===== src/rtl/dmg_pkg.sv =====
// Shared types and defaults for the DMG LCD capture path.
package dmg_pkg;

    typedef enum logic [1:0] {
        ST_IDLE      = 2'd0,
        ST_WAIT_LINE = 2'd1,
        ST_ACTIVE    = 2'd2
    } lcd_state_e;

    localparam int DEF_H_ACTIVE = 160;
    localparam int DEF_V_ACTIVE = 144;
    localparam int SYNC_DEPTH   = 2;

    // Synchronized view of one asynchronous control pin.
    typedef struct packed {
        logic level;
        logic rise;
        logic fall;
    } sync_sig_t;

endpackage


===== src/rtl/dmg_lcd_ctl.sv =====
// Line/frame tracking FSM that turns synchronized LCD events into VRAM writes.
module dmg_lcd_ctl
    import dmg_pkg::*;
#(
    parameter int H_ACTIVE = DEF_H_ACTIVE,
    parameter int V_ACTIVE = DEF_V_ACTIVE
) (
    input  logic        clk_12m,
    input  logic        rst,
    input  logic        clk_fall,
    input  logic        hs_rise,
    input  logic        vs_level,
    input  logic        ctl_level,
    input  logic [1:0]  pix_d,
    output logic [15:0] vramaddr,
    output logic [1:0]  vramdata,
    output logic        vramwe,
    output logic        frame_done,
    output logic        overrun,
    output lcd_state_e  state
);

    localparam logic [7:0] H_MAX = 8'(H_ACTIVE);
    localparam logic [7:0] V_END = 8'(V_ACTIVE);

    logic [7:0] xpos;
    logic [7:0] ypos;
    logic [7:0] y_next;

    assign y_next = vs_level ? 8'd0 : ypos + 8'd1;

    always_ff @(posedge clk_12m) begin
        if (rst) begin
            state      <= ST_IDLE;
            xpos       <= 8'd0;
            ypos       <= 8'd0;
            vramaddr   <= 16'd0;
            vramdata   <= 2'd0;
            vramwe     <= 1'b0;
            frame_done <= 1'b0;
            overrun    <= 1'b0;
        end else begin
            vramwe     <= 1'b0;
            frame_done <= 1'b0;
            if (!ctl_level) begin
                state <= ST_IDLE;
            end else begin
                case (state)
                    ST_IDLE, ST_WAIT_LINE: begin
                        if (hs_rise && vs_level) begin
                            state   <= ST_ACTIVE;
                            overrun <= 1'b0;
                            ypos    <= 8'd0;
                            // A pixel landing with the line start belongs to x=0 of the new line.
                            if (clk_fall) begin
                                vramwe   <= 1'b1;
                                vramaddr <= 16'd0;
                                vramdata <= pix_d;
                                xpos     <= 8'd1;
                            end else begin
                                xpos <= 8'd0;
                            end
                        end else if (hs_rise && state == ST_WAIT_LINE) begin
                            overrun <= 1'b1;
                        end
                    end
                    ST_ACTIVE: begin
                        if (hs_rise) begin
                            ypos <= y_next;
                            if (!vs_level && y_next == V_END) begin
                                state      <= ST_WAIT_LINE;
                                frame_done <= 1'b1;
                                xpos       <= 8'd0;
                            end else if (clk_fall) begin
                                vramwe   <= 1'b1;
                                vramaddr <= {y_next, 8'd0};
                                vramdata <= pix_d;
                                xpos     <= 8'd1;
                            end else begin
                                xpos <= 8'd0;
                            end
                        end else if (clk_fall) begin
                            if (xpos < H_MAX) begin
                                vramwe   <= 1'b1;
                                vramaddr <= {ypos, xpos};
                                vramdata <= pix_d;
                                xpos     <= xpos + 8'd1;
                            end else begin
                                overrun <= 1'b1;
                            end
                        end
                    end
                    default: state <= ST_IDLE;
                endcase
            end
        end
    end

endmodule


===== src/rtl/sync_edge.sv =====
// Synchronizer for one asynchronous pin plus a history flop for rise/fall detection.
module sync_edge
    import dmg_pkg::*;
(
    input  logic clk_12m,
    input  logic rst,
    input  logic din,
    output logic level,
    output logic rise,
    output logic fall
);

    logic [SYNC_DEPTH-1:0] sync_q;
    logic                  hist_q;

    always_ff @(posedge clk_12m) begin
        if (rst) begin
            sync_q <= '0;
            hist_q <= 1'b0;
        end else begin
            sync_q <= {sync_q[SYNC_DEPTH-2:0], din};
            hist_q <= sync_q[SYNC_DEPTH-1];
        end
    end

    assign level = sync_q[SYNC_DEPTH-1];
    assign rise  = level & ~hist_q;
    assign fall  = hist_q & ~level;

endmodule


===== src/rtl/dmg_lcd_rx.sv =====
// DMG LCD bus receiver: synchronizes the panel pins into clk_12m and writes pixels to VRAM.
module dmg_lcd_rx
    import dmg_pkg::*;
#(
    parameter int H_ACTIVE = DEF_H_ACTIVE,
    parameter int V_ACTIVE = DEF_V_ACTIVE
) (
    input  logic        clk_12m,
    input  logic        rst,
    input  logic        lcd_clk,
    input  logic        lcd_hsync,
    input  logic        lcd_vsync,
    input  logic        lcd_d0,
    input  logic        lcd_d1,
    input  logic        lcd_control,
    output logic [15:0] vramaddr,
    output logic [1:0]  vramdata,
    output logic        vramwe,
    output logic        frame_done,
    output logic        overrun,
    output logic [1:0]  dbg_state,
    output logic [11:0] dbg_sync
);

    sync_sig_t clk_s, hs_s, vs_s, ctl_s;
    lcd_state_e ctl_state;

    // Data bits take the same depth as lcd_clk so a detected fall sees matching data.
    logic [SYNC_DEPTH-1:0] d0_q, d1_q;

    always_ff @(posedge clk_12m) begin
        if (rst) begin
            d0_q <= '0;
            d1_q <= '0;
        end else begin
            d0_q <= {d0_q[SYNC_DEPTH-2:0], lcd_d0};
            d1_q <= {d1_q[SYNC_DEPTH-2:0], lcd_d1};
        end
    end

    sync_edge u_sync_clk (
        .clk_12m (clk_12m), .rst (rst), .din (lcd_clk),
        .level (clk_s.level), .rise (clk_s.rise), .fall (clk_s.fall)
    );
    sync_edge u_sync_hs (
        .clk_12m (clk_12m), .rst (rst), .din (lcd_hsync),
        .level (hs_s.level), .rise (hs_s.rise), .fall (hs_s.fall)
    );
    sync_edge u_sync_vs (
        .clk_12m (clk_12m), .rst (rst), .din (lcd_vsync),
        .level (vs_s.level), .rise (vs_s.rise), .fall (vs_s.fall)
    );
    sync_edge u_sync_ctl (
        .clk_12m (clk_12m), .rst (rst), .din (lcd_control),
        .level (ctl_s.level), .rise (ctl_s.rise), .fall (ctl_s.fall)
    );

    dmg_lcd_ctl #(
        .H_ACTIVE (H_ACTIVE),
        .V_ACTIVE (V_ACTIVE)
    ) u_ctl (
        .clk_12m    (clk_12m),
        .rst        (rst),
        .clk_fall   (clk_s.fall),
        .hs_rise    (hs_s.rise),
        .vs_level   (vs_s.level),
        .ctl_level  (ctl_s.level),
        .pix_d      ({d1_q[SYNC_DEPTH-1], d0_q[SYNC_DEPTH-1]}),
        .vramaddr   (vramaddr),
        .vramdata   (vramdata),
        .vramwe     (vramwe),
        .frame_done (frame_done),
        .overrun    (overrun),
        .state      (ctl_state)
    );

    assign dbg_state = ctl_state;
    assign dbg_sync  = {clk_s, hs_s, vs_s, ctl_s};

endmodule


===== config.mk =====
export PLATFORM = asap7
export DESIGN_NAME = dmg_lcd_rx
export DESIGN_NICKNAME = d
export VERILOG_FILES = /design/src/rtl/dmg_pkg.sv /design/src/rtl/dmg_lcd_ctl.sv /design/src/rtl/sync_edge.sv /design/src/rtl/dmg_lcd_rx.sv
export SDC_FILE = /design/constraint.sdc
export NUM_CORES = 1
export LEC_CHECK = 0
export ABC_AREA = 0
export ABC_CLOCK_PERIOD_IN_PS = 420
export BUFFER_PORTS_ARGS = -buffer_cell BUFx2_ASAP7_75t_R
export CAP_MARGIN = 20
export CORE_UTILIZATION = 45
export CORNER = BC
export DETAILED_ROUTE_END_ITERATION = 10
export PLACE_DENSITY = 0.66
export SYNTH_ARGS = -nofsm -noshare
export SYNTH_HDL_FRONTEND = slang
export SYNTH_SLANG_ARGS = --single-unit

===== constraint.sdc =====
# times in ps, capacitances in fF
create_clock -name clk_12m -period 420 [get_ports clk_12m]
set_input_delay 105 -clock clk_12m [delete_from_list [all_inputs] [get_ports clk_12m]]
set_output_delay 105 -clock clk_12m [all_outputs]
set_load 5 [all_outputs]

==> results of run 1 <==
sequential cells by signal, indices dropped and copies added, names as in the netlist, 2 cells and up:
name / cells
u_ctl.vramaddr: 16
u_ctl.xpos: 8
u_ctl.ypos: 8
d0_q: 2
d1_q: 2
u_ctl.state: 2
u_ctl.vramdata: 2
u_sync_clk.sync_q: 2
u_sync_ctl.sync_q: 2
u_sync_hs.sync_q: 2
u_sync_vs.sync_q: 2
how the worst max path moves through the flow:
stage	from	to	slack, ps	depth (start not counted)
after floorplan	u_sync_hs.sync_q[1]	dbg_sync[7]	205	5
after global placement	rst	u_ctl.ypos[2]	147	4
after detailed placement	rst	u_ctl.ypos[2]	144	4
after CTS	u_sync_hs.sync_q[1]	dbg_sync[7]	95	4
after global routing	u_sync_hs.sync_q[1]	dbg_sync[7]	85	4
final	u_sync_hs.sync_q[1]	dbg_sync[7]	93	4
logic make-up (layout without fill, tap and decap cells):
family          after synthesis  after routing  share of synthesized area, %
simple gates                113            113                          25.0
flops                        55             55                          36.0
buf+inv                      88            103                          12.3
compound gates               87             87                          26.0
xor+xnor                      2              2                         0.720
metrics by stage:
stage,total power [mW],hold slack (ps)
final,0.331,33.2
after global routing,0.338,35.2
after CTS,0.332,34.0
after detailed placement,0.230,33.1
after global placement,0.230,32.9
after floorplan,0.228,32.8
routing by layer:
layer	global-route usage [%]	up-vias	routed length, um
M2	18.0	1678	352
M5	1.73	0	19
M6	0	0	0
M7	0	-	0
M4	2.50	22	91
M1	-	1235	-
M3	12.5	204	349
power breakdown:
part           switching [mW]  leakage [nW]  internal [mW]  total [mW]
registers             0.00316          9.03          0.198       0.202
clock network          0.0700         0.621         0.0379       0.108
logic                  0.0134          19.1        0.00763      0.0210
total                  0.0866          28.7          0.244       0.331
cells in the mapped netlist (6+ instances only):
cell | count | area share [%]
OA31x2_ASAP7_75t_R | 14 | 6.9
OA211x2_ASAP7_75t_R | 6 | 1.6
AND2x2_ASAP7_75t_R | 18 | 3.5
AO221x1_ASAP7_75t_R | 6 | 2.0
OA21x2_ASAP7_75t_R | 27 | 6.2
AO21x1_ASAP7_75t_R | 12 | 2.4
NAND2x1_ASAP7_75t_R | 8 | 1.6
OR4x1_ASAP7_75t_R | 6 | 1.4
OR3x1_ASAP7_75t_R | 12 | 2.4
AND5x1_ASAP7_75t_R | 17 | 4.5
INVx1_ASAP7_75t_R | 45 | 4.4
DFFHQNx1_ASAP7_75t_R | 55 | 36
NOR2x1_ASAP7_75t_R | 21 | 4.1
AND4x1_ASAP7_75t_R | 9 | 2.1
AND3x1_ASAP7_75t_R | 8 | 1.6
OAI22x1_ASAP7_75t_R | 6 | 2.0
BUFx2_ASAP7_75t_R | 27 | 4.4
layout make-up:
class                      instances  area share, %
tap                               72           4.40
sequential                        55           33.6
clock buffer                       6           1.25
timing repair buffer              43           6.59
multi-input combinational        202           48.2
inverter                          52           5.07
clock inverter                     2          0.885
==> Implementation_results.wiki, run 1 <==
{| class="wikitable"
! Metric !! Value
|-
| Outcome || finished clean
|-
| Die Span X || 11.9 um
|-
| NumNets Final || 367
|-
| Post-placement setup slack || about 140 ps
|-
| Max-slew violation count || 0
|-
| Die area || 143 um2
|-
| Half-perimeter wire length after placement || 599 um
|-
| # resized after CTS || 0
|-
| Data required time at the worst endpoint || 315 ps
|-
| Area growth from synthesis to final layout || 7.23%
|-
| Cell Chain, Critical Path || INVx4 -> NAND2x1 -> INVx2 -> BUFx2
|-
| Routed wire per std cell || 1.88 um
|-
| Gate count after technology mapping || between 300 and 400
|-
| Setup repair after global routing missed its margin || false
|-
| Number of setup buffers added after CTS || 0
|-
| Family of cells with the greatest summed delay on the critical path || flip-flops
|-
| Crit path setup slack, layout || 92.8 ps
|-
| Highest-count cells in the layout ignoring fill and taps || 55 x DFFHQNx1_ASAP7_75t_R, 47 x BUFx2_ASAP7_75t_R, 45 x INVx1_ASAP7_75t_R, 27 x OA21x2_ASAP7_75t_R, 21 x NOR2x1_ASAP7_75t_R
|-
| Dpl cells || 424
|-
| Worst min path class || flop to flop
|-
| RePlAce Congestion || around 0.57
|-
| Multi-input combinational cell area || 23.0 um2
|-
| Total gr overflow || 0
|-
| Reg-to-Reg Start || u_sync_vs.sync_q[1]
|-
| Number of remaining DRC errors || 0
|-
| Share of async-settable or async-resettable flops after synthesis || 0%
|-
| Net count after synthesis || about 350
|-
| TritonCTS clock tree || built
|-
| Floorplan Core Area || 96.1 um2
|-
| Worst Hold Path EP || u_sync_hs.sync_q[1]
|-
| Slowest stage delay, CP || 69 ps
|-
| Yosys reg bits || between 50 and 60
|-
| Mapped Area || 44.5 um2
|-
| CTS H-tree depth || 2
|-
| DR vias/cell || slightly above 7
|-
| Global-route wire length before repair || 1300 um
|-
| Clk pin slew, worst setup/hold paths || 37 ps
|-
| Source-to-sink clock delay at the later pin of the worst-skew pair || roughly 47 ps
|-
| Hold wc startpoint || u_sync_hs.sync_q[0]
|-
| Non-Filler Cell Area, Final || 47.8 um2
|-
| Crit Path Class || flop to primary output
|-
| Hold Crit Depth || 1
|-
| Number of global-route vias before repair || ~2.7k
|-
| # diodes || 0
|-
| Final cycle utilization of the critical path || 77.9%
|-
| GR Util All Layers || 7.04%
|-
| Top-Level Pins || 43
|-
| Largest net degree at the start of global routing || 24
|-
| Clock buffers created by TritonCTS || 5
|-
| Worst setup skew after layout || 7.22 ps
|-
| Clock net sink count || between 50 and 60
|-
| Master cell of the clock root buffer || BUFx2_ASAP7_75t_R
|-
| Pwr per Cell Area || 6920 nW/um2
|-
| Type of element capturing the critical path || primary output
|-
| Avg Cell Area, Syn || 0.129 um2
|-
| Minimum period implied by the final worst setup slack || 327 ps
|-
| Normalized max-slew margin || 62.4%
|-
| Static Leak || 28.7 nW
|-
| Hold_buf cts || 0
|-
| Slowest library cell on the worst path || DFFHQNx1_ASAP7_75t_R
|-
| Kind of start point of the critical path || flop
|-
| Max clock buf depth || 2
|-
| Share of final-layout standard cells stronger than drive strength 1 || 37.2%
|-
| Total wire length || between 800 and 900 um
|-
| Crit path DAT || 222 ps
|-
| Worst path bufs/invs || 3
|-
| Count of standard-cell rows || 36
|-
| Initial standard-cell utilization of the core || 46.4%
|-
| Leading cell type in the layout, fill and taps excluded || DFFHQNx1_ASAP7_75t_R
|-
| Die height || around 12 um
|-
| Count of nets left with antenna violations after detail routing || 0
|-
| Routed via count || 3139
|-
| Register cell area after layout || 16.0 um2
|-
| Instance area after placement || 46.7 um2
|-
| Fmax || 3060 MHz
|-
| Number of violations of the max-capacitance limit || 0
|-
| Post-synth top flop || DFFHQNx1_ASAP7_75t_R
|-
| Final non-filler cell total || roughly 430
|-
| Path depth of the worst reg2reg path || 4
|-
| Starting DRT DRC Count || 71
|-
| Number of buffers inserted by port buffering || 42
|-
| Number of endpoints failing setup at the final stage || 0
|-
| Number of search-and-repair iterations in the first detailed-routing pass || 4
|-
| Final-report hold violation count || 0
|-
| Reg2reg setup slack || 160 ps
|-
| Maximum fanout along the worst path || 11
|-
| Total Neg Setup Slack || 0 ps
|-
| Transition time of the tightest slew-check pin || 120 ps
|-
| Peak supply drop || around 0.0023 V
|-
| Final core occ || 49.7%
|-
| End of the worst register-to-register path || u_ctl.vramaddr[13]
|-
| Number of synthesis warnings || 1
|-
| Synth cell types || 35
|-
| Filler instances || 507
|-
| Sequential fraction of the synthesis area || 36.0%
|}
Note: power is estimated with default switching activity, not from simulation.
==> inputs of run 2 (changes only) <==
ABC_CLOCK_PERIOD_IN_PS = 280   (was 420)
PLACE_DENSITY = 0.69   (was 0.66)
clock period = 280 ps   (was 420 ps; I/O delays follow)
==> Implementation_results.wiki, run 2 (synthesis gave the netlist of run 1 again) <==
{| class="wikitable"
! Metric !! Value
|-
| Number of violations of the max-capacitance limit || 0 (unchanged)
|-
| Total gr overflow || 0 (unchanged)
|-
| Pwr per Cell Area || 10900 nW/um2 (+57%)
|-
| Transition time of the tightest slew-check pin || 107 ps (-13.6 ps)
|-
| CTS H-tree depth || 2 (unchanged)
|-
| GR Util All Layers || 7.22% (+0.19 points)
|-
| Floorplan Core Area || 96.1 um2 (unchanged)
|-
| Leading cell type in the layout, fill and taps excluded || DFFHQNx1_ASAP7_75t_R
|-
| Filler instances || 486 (-4.1%)
|-
| Final-report hold violation count || 0 (unchanged)
|-
| Kind of start point of the critical path || flop
|-
| Die Span X || 11.9 um (unchanged)
|-
| Crit path DAT || 200 ps (-22 ps)
|-
| Setup repair after global routing missed its margin || false
|-
| Minimum period implied by the final worst setup slack || 270 ps
|-
| Die area || 143 um2 (unchanged)
|-
| Slowest stage delay, CP || 61 ps (-9 ps)
|-
| Total wire length || 812 um (-0.12%)
|-
| Routed via count || 3044 (-3.0%)
|-
| Number of buffers inserted by port buffering || 42 (unchanged)
|-
| Initial standard-cell utilization of the core || 46.4% (unchanged)
|-
| Max-slew violation count || 0 (unchanged)
|-
| Routed wire per std cell || 1.85 um (-1.5%)
|-
| Top register by number of flip-flops || u_ctl.vramaddr
|-
| Post-placement setup slack || 47.5 ps (-96.6 ps)
|-
| DR vias/cell || 6.95 (-4.4%)
|-
| End point of the critical path || dbg_sync[7]
|-
| Crit Path Class || flop to primary output
|-
| Number of search-and-repair iterations in the first detailed-routing pass || 3 (-1)
|-
| Peak supply drop || 0.00311 V (+35%)
|-
| Max clock buf depth || 2 (unchanged)
|-
| Number of endpoints failing setup at the final stage || 0 (unchanged)
|-
| Maximum fanout along the worst path || 11 (unchanged)
|-
| Top-Level Pins || 43 (unchanged)
|-
| Largest net degree at the start of global routing || 21 (-13%)
|-
| Reg2reg setup slack || 45 ps (-116 ps)
|-
| Number of setup buffers added after CTS || 0 (unchanged)
|-
| Total power after layout || 527 uW (+59%)
|-
| Share of final-layout standard cells stronger than drive strength 1 || 38.3% (+1.0 points)
|-
| Starting DRT DRC Count || 71 (unchanged)
|-
| Die height || 11.9 um (unchanged)
|-
| Worst setup skew after layout || 6.47 ps (-0.753 ps)
|-
| Final cycle utilization of the critical path || roughly 97%
|-
| TritonCTS clock tree || built
|-
| Cell Chain, Critical Path || NAND2x1 -> INVx2 -> BUFx2
|-
| Instance area after placement || 47.3 um2 (+1.1%)
|-
| Registers with the most flip-flops || u_ctl.vramaddr (16), u_ctl.xpos (8), u_ctl.ypos (8)
|-
| Hold_buf cts || 0 (unchanged)
|-
| Path depth of the worst reg2reg path || 5 (+1)
|-
| Clock buffers created by TritonCTS || 5 (unchanged)
|-
| Number of remaining DRC errors || 0 (unchanged)
|-
| Total Neg Setup Slack || 0 ps (unchanged)
|-
| Count of nets left with antenna violations after detail routing || 0 (unchanged)
|-
| Clock net sink count || 55 (unchanged)
|-
| Source-to-sink clock delay at the later pin of the worst-skew pair || 45 ps (-2 ps)
|-
| Global-route wire length before repair || 1330 um (+2.9%)
|-
| Slowest library cell on the worst path || DFFHQNx1_ASAP7_75t_R
|-
| Worst min path class || primary input to flop
|-
| Number of flip-flops under the largest register name || 16 (unchanged)
|-
| Type of element capturing the critical path || primary output
|-
| Static Leak || 29.8 nW (+3.7%)
|-
| Non-Filler Cell Area, Final || 48.3 um2 (+1.2%)
|-
| Count of standard-cell rows || 36 (unchanged)
|-
| Master cell of the clock root buffer || BUFx2_ASAP7_75t_R
|-
| Outcome || finished clean
|-
| Area growth from synthesis to final layout || 8.51%
|-
| Crit path setup slack, layout || 9.74 ps (-83.0 ps)
|-
| Reg-to-Reg Start || u_sync_hs.hist_q
|-
| # diodes || 0 (unchanged)
|-
| Final core occ || 50.3% (+0.59 points)
|-
| # resized after CTS || 0 (unchanged)
|-
| Fmax || 3700 MHz
|-
| Number of global-route vias before repair || 2841 (+5.8%)
|-
| Half-perimeter wire length after placement || 612 um (+2.2%)
|-
| Normalized max-slew margin || 66.7% (+4.3 points)
|-
| Data required time at the worst endpoint || 210 ps (-105 ps)
|-
| Highest-count cells in the layout ignoring fill and taps || 55 x DFFHQNx1_ASAP7_75t_R, 47 x BUFx2_ASAP7_75t_R, 45 x INVx1_ASAP7_75t_R, 27 x OA21x2_ASAP7_75t_R, 21 x NOR2x1_ASAP7_75t_R
|-
| End of the worst register-to-register path || u_ctl.vramaddr[3]
|-
| Worst setup path start || u_sync_hs.hist_q
|-
| RePlAce Congestion || 0.553 (-2.8%)
|-
| Clk pin slew, worst setup/hold paths || 36 ps (about the same)
|-
| NumNets Final || 373 (+1.6%)
|}
[run 2: final cells by class]
cell class / instances / area [um2] / area share (%)
multi-input cells: 202 / 23.0 / 47.7
clock buffers: 8 / 1.06 / 2.20
flip-flops and latches: 55 / 16.0 / 33.2
well taps: 72 / 2.10 / 4.34
repair buffers: 49 / 3.67 / 7.60
inverters: 52 / 2.42 / 5.01
[run 2: metal layers]
layer,global-route usage [%],wire [um]
M2,18.2,344
M4,2.24,73
M3,13.4,373
M5,1.61,20
M6,0,0
M7,0,0
[run 2: how the worst min path moves through the flow]
stage	from	slack, ps	end	cells after the start
after detailed placement	u_sync_ctl.sync_q[0]	33	u_sync_ctl.sync_q[1]	1
final	lcd_vsync	34	u_sync_vs.sync_q[0]	2
after CTS	lcd_vsync	34	u_sync_vs.sync_q[0]	2
after global placement	u_sync_vs.sync_q[0]	33	u_sync_vs.sync_q[1]	1
after global routing	lcd_vsync	32	u_sync_vs.sync_q[0]	2
after floorplan	d0_q[0]	33	d0_q[1]	1
[run 2: critical path: cells and delay by family, from the launching register on]
kind | cells | cell delay [ps]
AND/OR/NAND/NOR | 1 | 43
flip-flops | 1 | 61
buffers and inverters | 2 | 51
[run 2: power breakdown]
| part | switching [mW] | internal (mW) |
|---|---|---|
| registers | 0.00387 | 0.297 |
| clock network | 0.0945 | 0.0979 |
| logic | 0.0210 | 0.0121 |
| total | 0.119 | 0.407 |
[run 2: per-stage QoR]
| stage | hold slack, ps | instances |
|---|---|---|
| after floorplan | 32.8 | 345 |
| after global placement | 33.0 | 430 |
| after detailed placement | 33.1 | 430 |
| after CTS | 33.5 | 438 |
| after global routing | 31.8 | 438 |
| final | 34.2 | 438 |
==> inputs of run 3 (changes only) <==
ABC_CLOCK_PERIOD_IN_PS = 340   (was 280)
BUFFER_PORTS_ARGS = -buffer_cell BUFx4_ASAP7_75t_R   (was -buffer_cell BUFx2_ASAP7_75t_R)
PLACE_DENSITY = 0.66   (was 0.69)
clock period = 340 ps   (was 280 ps; I/O delays follow)
==> Implementation_results.wiki, run 3 (synthesis gave the netlist of run 1 again) <==
{| class="wikitable"
! Metric !! Value
|-
| Outcome || finished clean
|-
| NumNets Final || 368 (-1.3%)
|-
| Number of search-and-repair iterations in the first detailed-routing pass || 4 (+1)
|-
| Final cycle utilization of the critical path || 90.3%
|-
| Pwr per Cell Area || 7840 nW/um2 (-28%)
|-
| M4 track demand over resource || 2.70% (+0.46 points)
|-
| Top register by number of flip-flops || u_ctl.vramaddr
|-
| RePlAce Congestion || 0.573 (+3.6%)
|-
| Total Neg Setup Slack || 0 ps (unchanged)
|-
| Register cell area after layout || 16.0 um2 (unchanged)
|-
| Normalized max-slew margin || 66.7% (about the same)
|-
| Wl on M2 || 327 um (-4.9%)
|-
| Clock net sink count || 55 (unchanged)
|-
| Number of global-route vias before repair || 2755 (-3.0%)
|-
| Type of element capturing the critical path || primary output
|-
| Registers with the most flip-flops || u_ctl.vramaddr (16), u_ctl.xpos (8), u_ctl.ypos (8)
|-
| Worst setup skew after layout || 5.30 ps (-1.17 ps)
|-
| Total power after layout || 381 uW (-28%)
|-
| Number of flip-flops under the largest register name || 16 (unchanged)
|-
| Data required time at the worst endpoint || 255 ps (+45 ps)
|-
| Transition time of the tightest slew-check pin || 107 ps (+0.0935 ps)
|-
| Number of setup buffers added after CTS || 0 (unchanged)
|-
| Count of nets left with antenna violations after detail routing || 0 (unchanged)
|-
| Floorplan Core Area || 96.1 um2 (unchanged)
|-
| Final Hold Slack || 31.8 ps (-2.31 ps)
|-
| TritonCTS clock tree || built
|-
| # diodes || 0 (unchanged)
|-
| Initial standard-cell utilization of the core || 46.4% (unchanged)
|-
| M2 Resource Use GR || 16.5% (-1.6 points)
|-
| Die Span X || 11.9 um (unchanged)
|-
| Most Used Layer, Global Route || M2
|-
| Peak supply drop || 0.00236 V (-24%)
|-
| Global-route wire length before repair || 1280 um (-4.0%)
|-
| Die height || 11.9 um (unchanged)
|-
| Clock buffers created by TritonCTS || 5 (unchanged)
|-
| Setup repair after global routing missed its margin || false
|-
| Hold_buf cts || 0 (unchanged)
|-
| Static Leak || 30.1 nW (+1.1%)
|-
| Minimum period implied by the final worst setup slack || approximately 310 ps
|-
| Number of violations of the max-capacitance limit || 0 (unchanged)
|-
| Half-perimeter wire length after placement || 612 um (about the same)
|-
| Largest net degree at the start of global routing || 24 (+14%)
|-
| Leading cell type in the layout, fill and taps excluded || DFFHQNx1_ASAP7_75t_R
|-
| Clk pin slew, worst setup/hold paths || 35 ps (about the same)
|-
| Wire length on M4 || 86 um (+18%)
|-
| Routed via count || 3086 (+1.4%)
|-
| Maximum fanout along the worst path || 11 (unchanged)
|-
| Die area || 143 um2 (unchanged)
|-
| Final-report hold violation count || 0 (unchanged)
|-
| Starting DRT DRC Count || 126 (+77%)
|-
| Slowest stage delay, CP || 69 ps (+9 ps)
|-
| Slowest library cell on the worst path || DFFHQNx1_ASAP7_75t_R
|-
| Total gr overflow || 0 (unchanged)
|-
| M3 wirelength from detailed routing || 378 um (+1.3%)
|-
| Crit Path Class || flop to primary output
|-
| Number of endpoints failing setup at the final stage || 0 (unchanged)
|-
| Count of standard-cell rows || 36 (unchanged)
|-
| GR Util All Layers || 6.99% (-0.24 points)
|-
| DR vias/cell || 7.13 (+2.6%)
|-
| Area growth from synthesis to final layout || 9.20%
|-
| Cell Chain, Critical Path || INVx4 -> NAND2x1 -> INVx2 -> BUFx4
|-
| CTS H-tree depth || 2 (unchanged)
|-
| Routed wire per std cell || 1.86 um (+0.53%)
|-
| Number of remaining DRC errors || 0 (unchanged)
|-
| Number of buffers inserted by port buffering || 42 (unchanged)
|-
| Share of final-layout standard cells stronger than drive strength 1 || 37.4% (-0.86 points)
|-
| M3 Use GR || 13.5% (+0.066 points)
|-
| Total wire length || 807 um (-0.62%)
|-
| Filler instances || 516 (+6.2%)
|-
| Fmax || 3260 MHz
|-
| Source-to-sink clock delay at the later pin of the worst-skew pair || 44 ps (-2 ps)
|-
| Max-slew violation count || 0 (unchanged)
|-
| Multi-input combinational cell area || 23.0 um2 (unchanged)
|-
| Worst min path class || flop to flop
|-
| Kind of start point of the critical path || flop
|-
| Highest-count cells in the layout ignoring fill and taps || 55 x DFFHQNx1_ASAP7_75t_R, 45 x INVx1_ASAP7_75t_R, 42 x BUFx4_ASAP7_75t_R, 27 x OA21x2_ASAP7_75t_R, 21 x NOR2x1_ASAP7_75t_R
|-
| Master cell of the clock root buffer || BUFx2_ASAP7_75t_R
|-
| # resized after CTS || 0 (unchanged)
|-
| Crit path DAT || 222 ps (+22 ps)
|-
| Max clock buf depth || 2 (unchanged)
|-
| Top-Level Pins || 43 (unchanged)
|}
## run 3: critical path, delay by kind of cell (launching register included)
kind | cells | cell delay [ps]
simple gates | 1 | 36
flops | 1 | 69
buf+inv | 3 | 70
## run 3: cell type report
| class | instances | area share [%] |
|---|---|---|
| Clock inverter | 2 | 0.300 |
| Timing Repair Buffer | 44 | 9.17 |
| Sequential cell | 55 | 33.0 |
| Multi-Input combinational cell | 202 | 47.4 |
| Inverter | 52 | 4.98 |
| Clock buffer | 6 | 0.899 |
| Tap cell | 72 | 4.32 |
## run 3: per-layer routing
metal / vias up / share of wire (%)
M7: - / 0
M3: 177 / 47
M2: 1654 / 41
M4: 18 / 11
M1: 1237 / -
M5: 0 / 1.9
M6: 0 / 0
## run 3: power by group
part	total, mW	switching [mW]	internal (mW)
logic	0.0290	0.0172	0.0118
registers	0.248	0.00317	0.245
clock network	0.104	0.0766	0.0275
total	0.381	0.0969	0.284
## run 3: metrics by stage
stage	cells	setup slack (ps)	instance area (um2)	util [%]
floorplan	345	133	44.5	-
global placement	425	91.5	48.1	50.0
detailed placement	425	88.0	48.1	50.0
CTS	433	35.4	48.6	50.6
global route	433	24.5	48.6	50.6
finish	433	32.9	48.6	50.6
## run 3: path summary, 6_finish.rpt
| check | start | to | slack (ps) | cells past startpoint |
|---|---|---|---|---|
| min reg2reg | u_sync_hs.sync_q[0] | u_sync_hs.sync_q[1] | 32 | 1 |
| min | u_sync_hs.sync_q[0] | u_sync_hs.sync_q[1] | 32 | 1 |
| max | u_sync_hs.sync_q[1] | dbg_sync[7] | 33 | 4 |
| max reg2reg | u_sync_hs.sync_q[1] | u_ctl.vramaddr[4] | 85 | 6 |
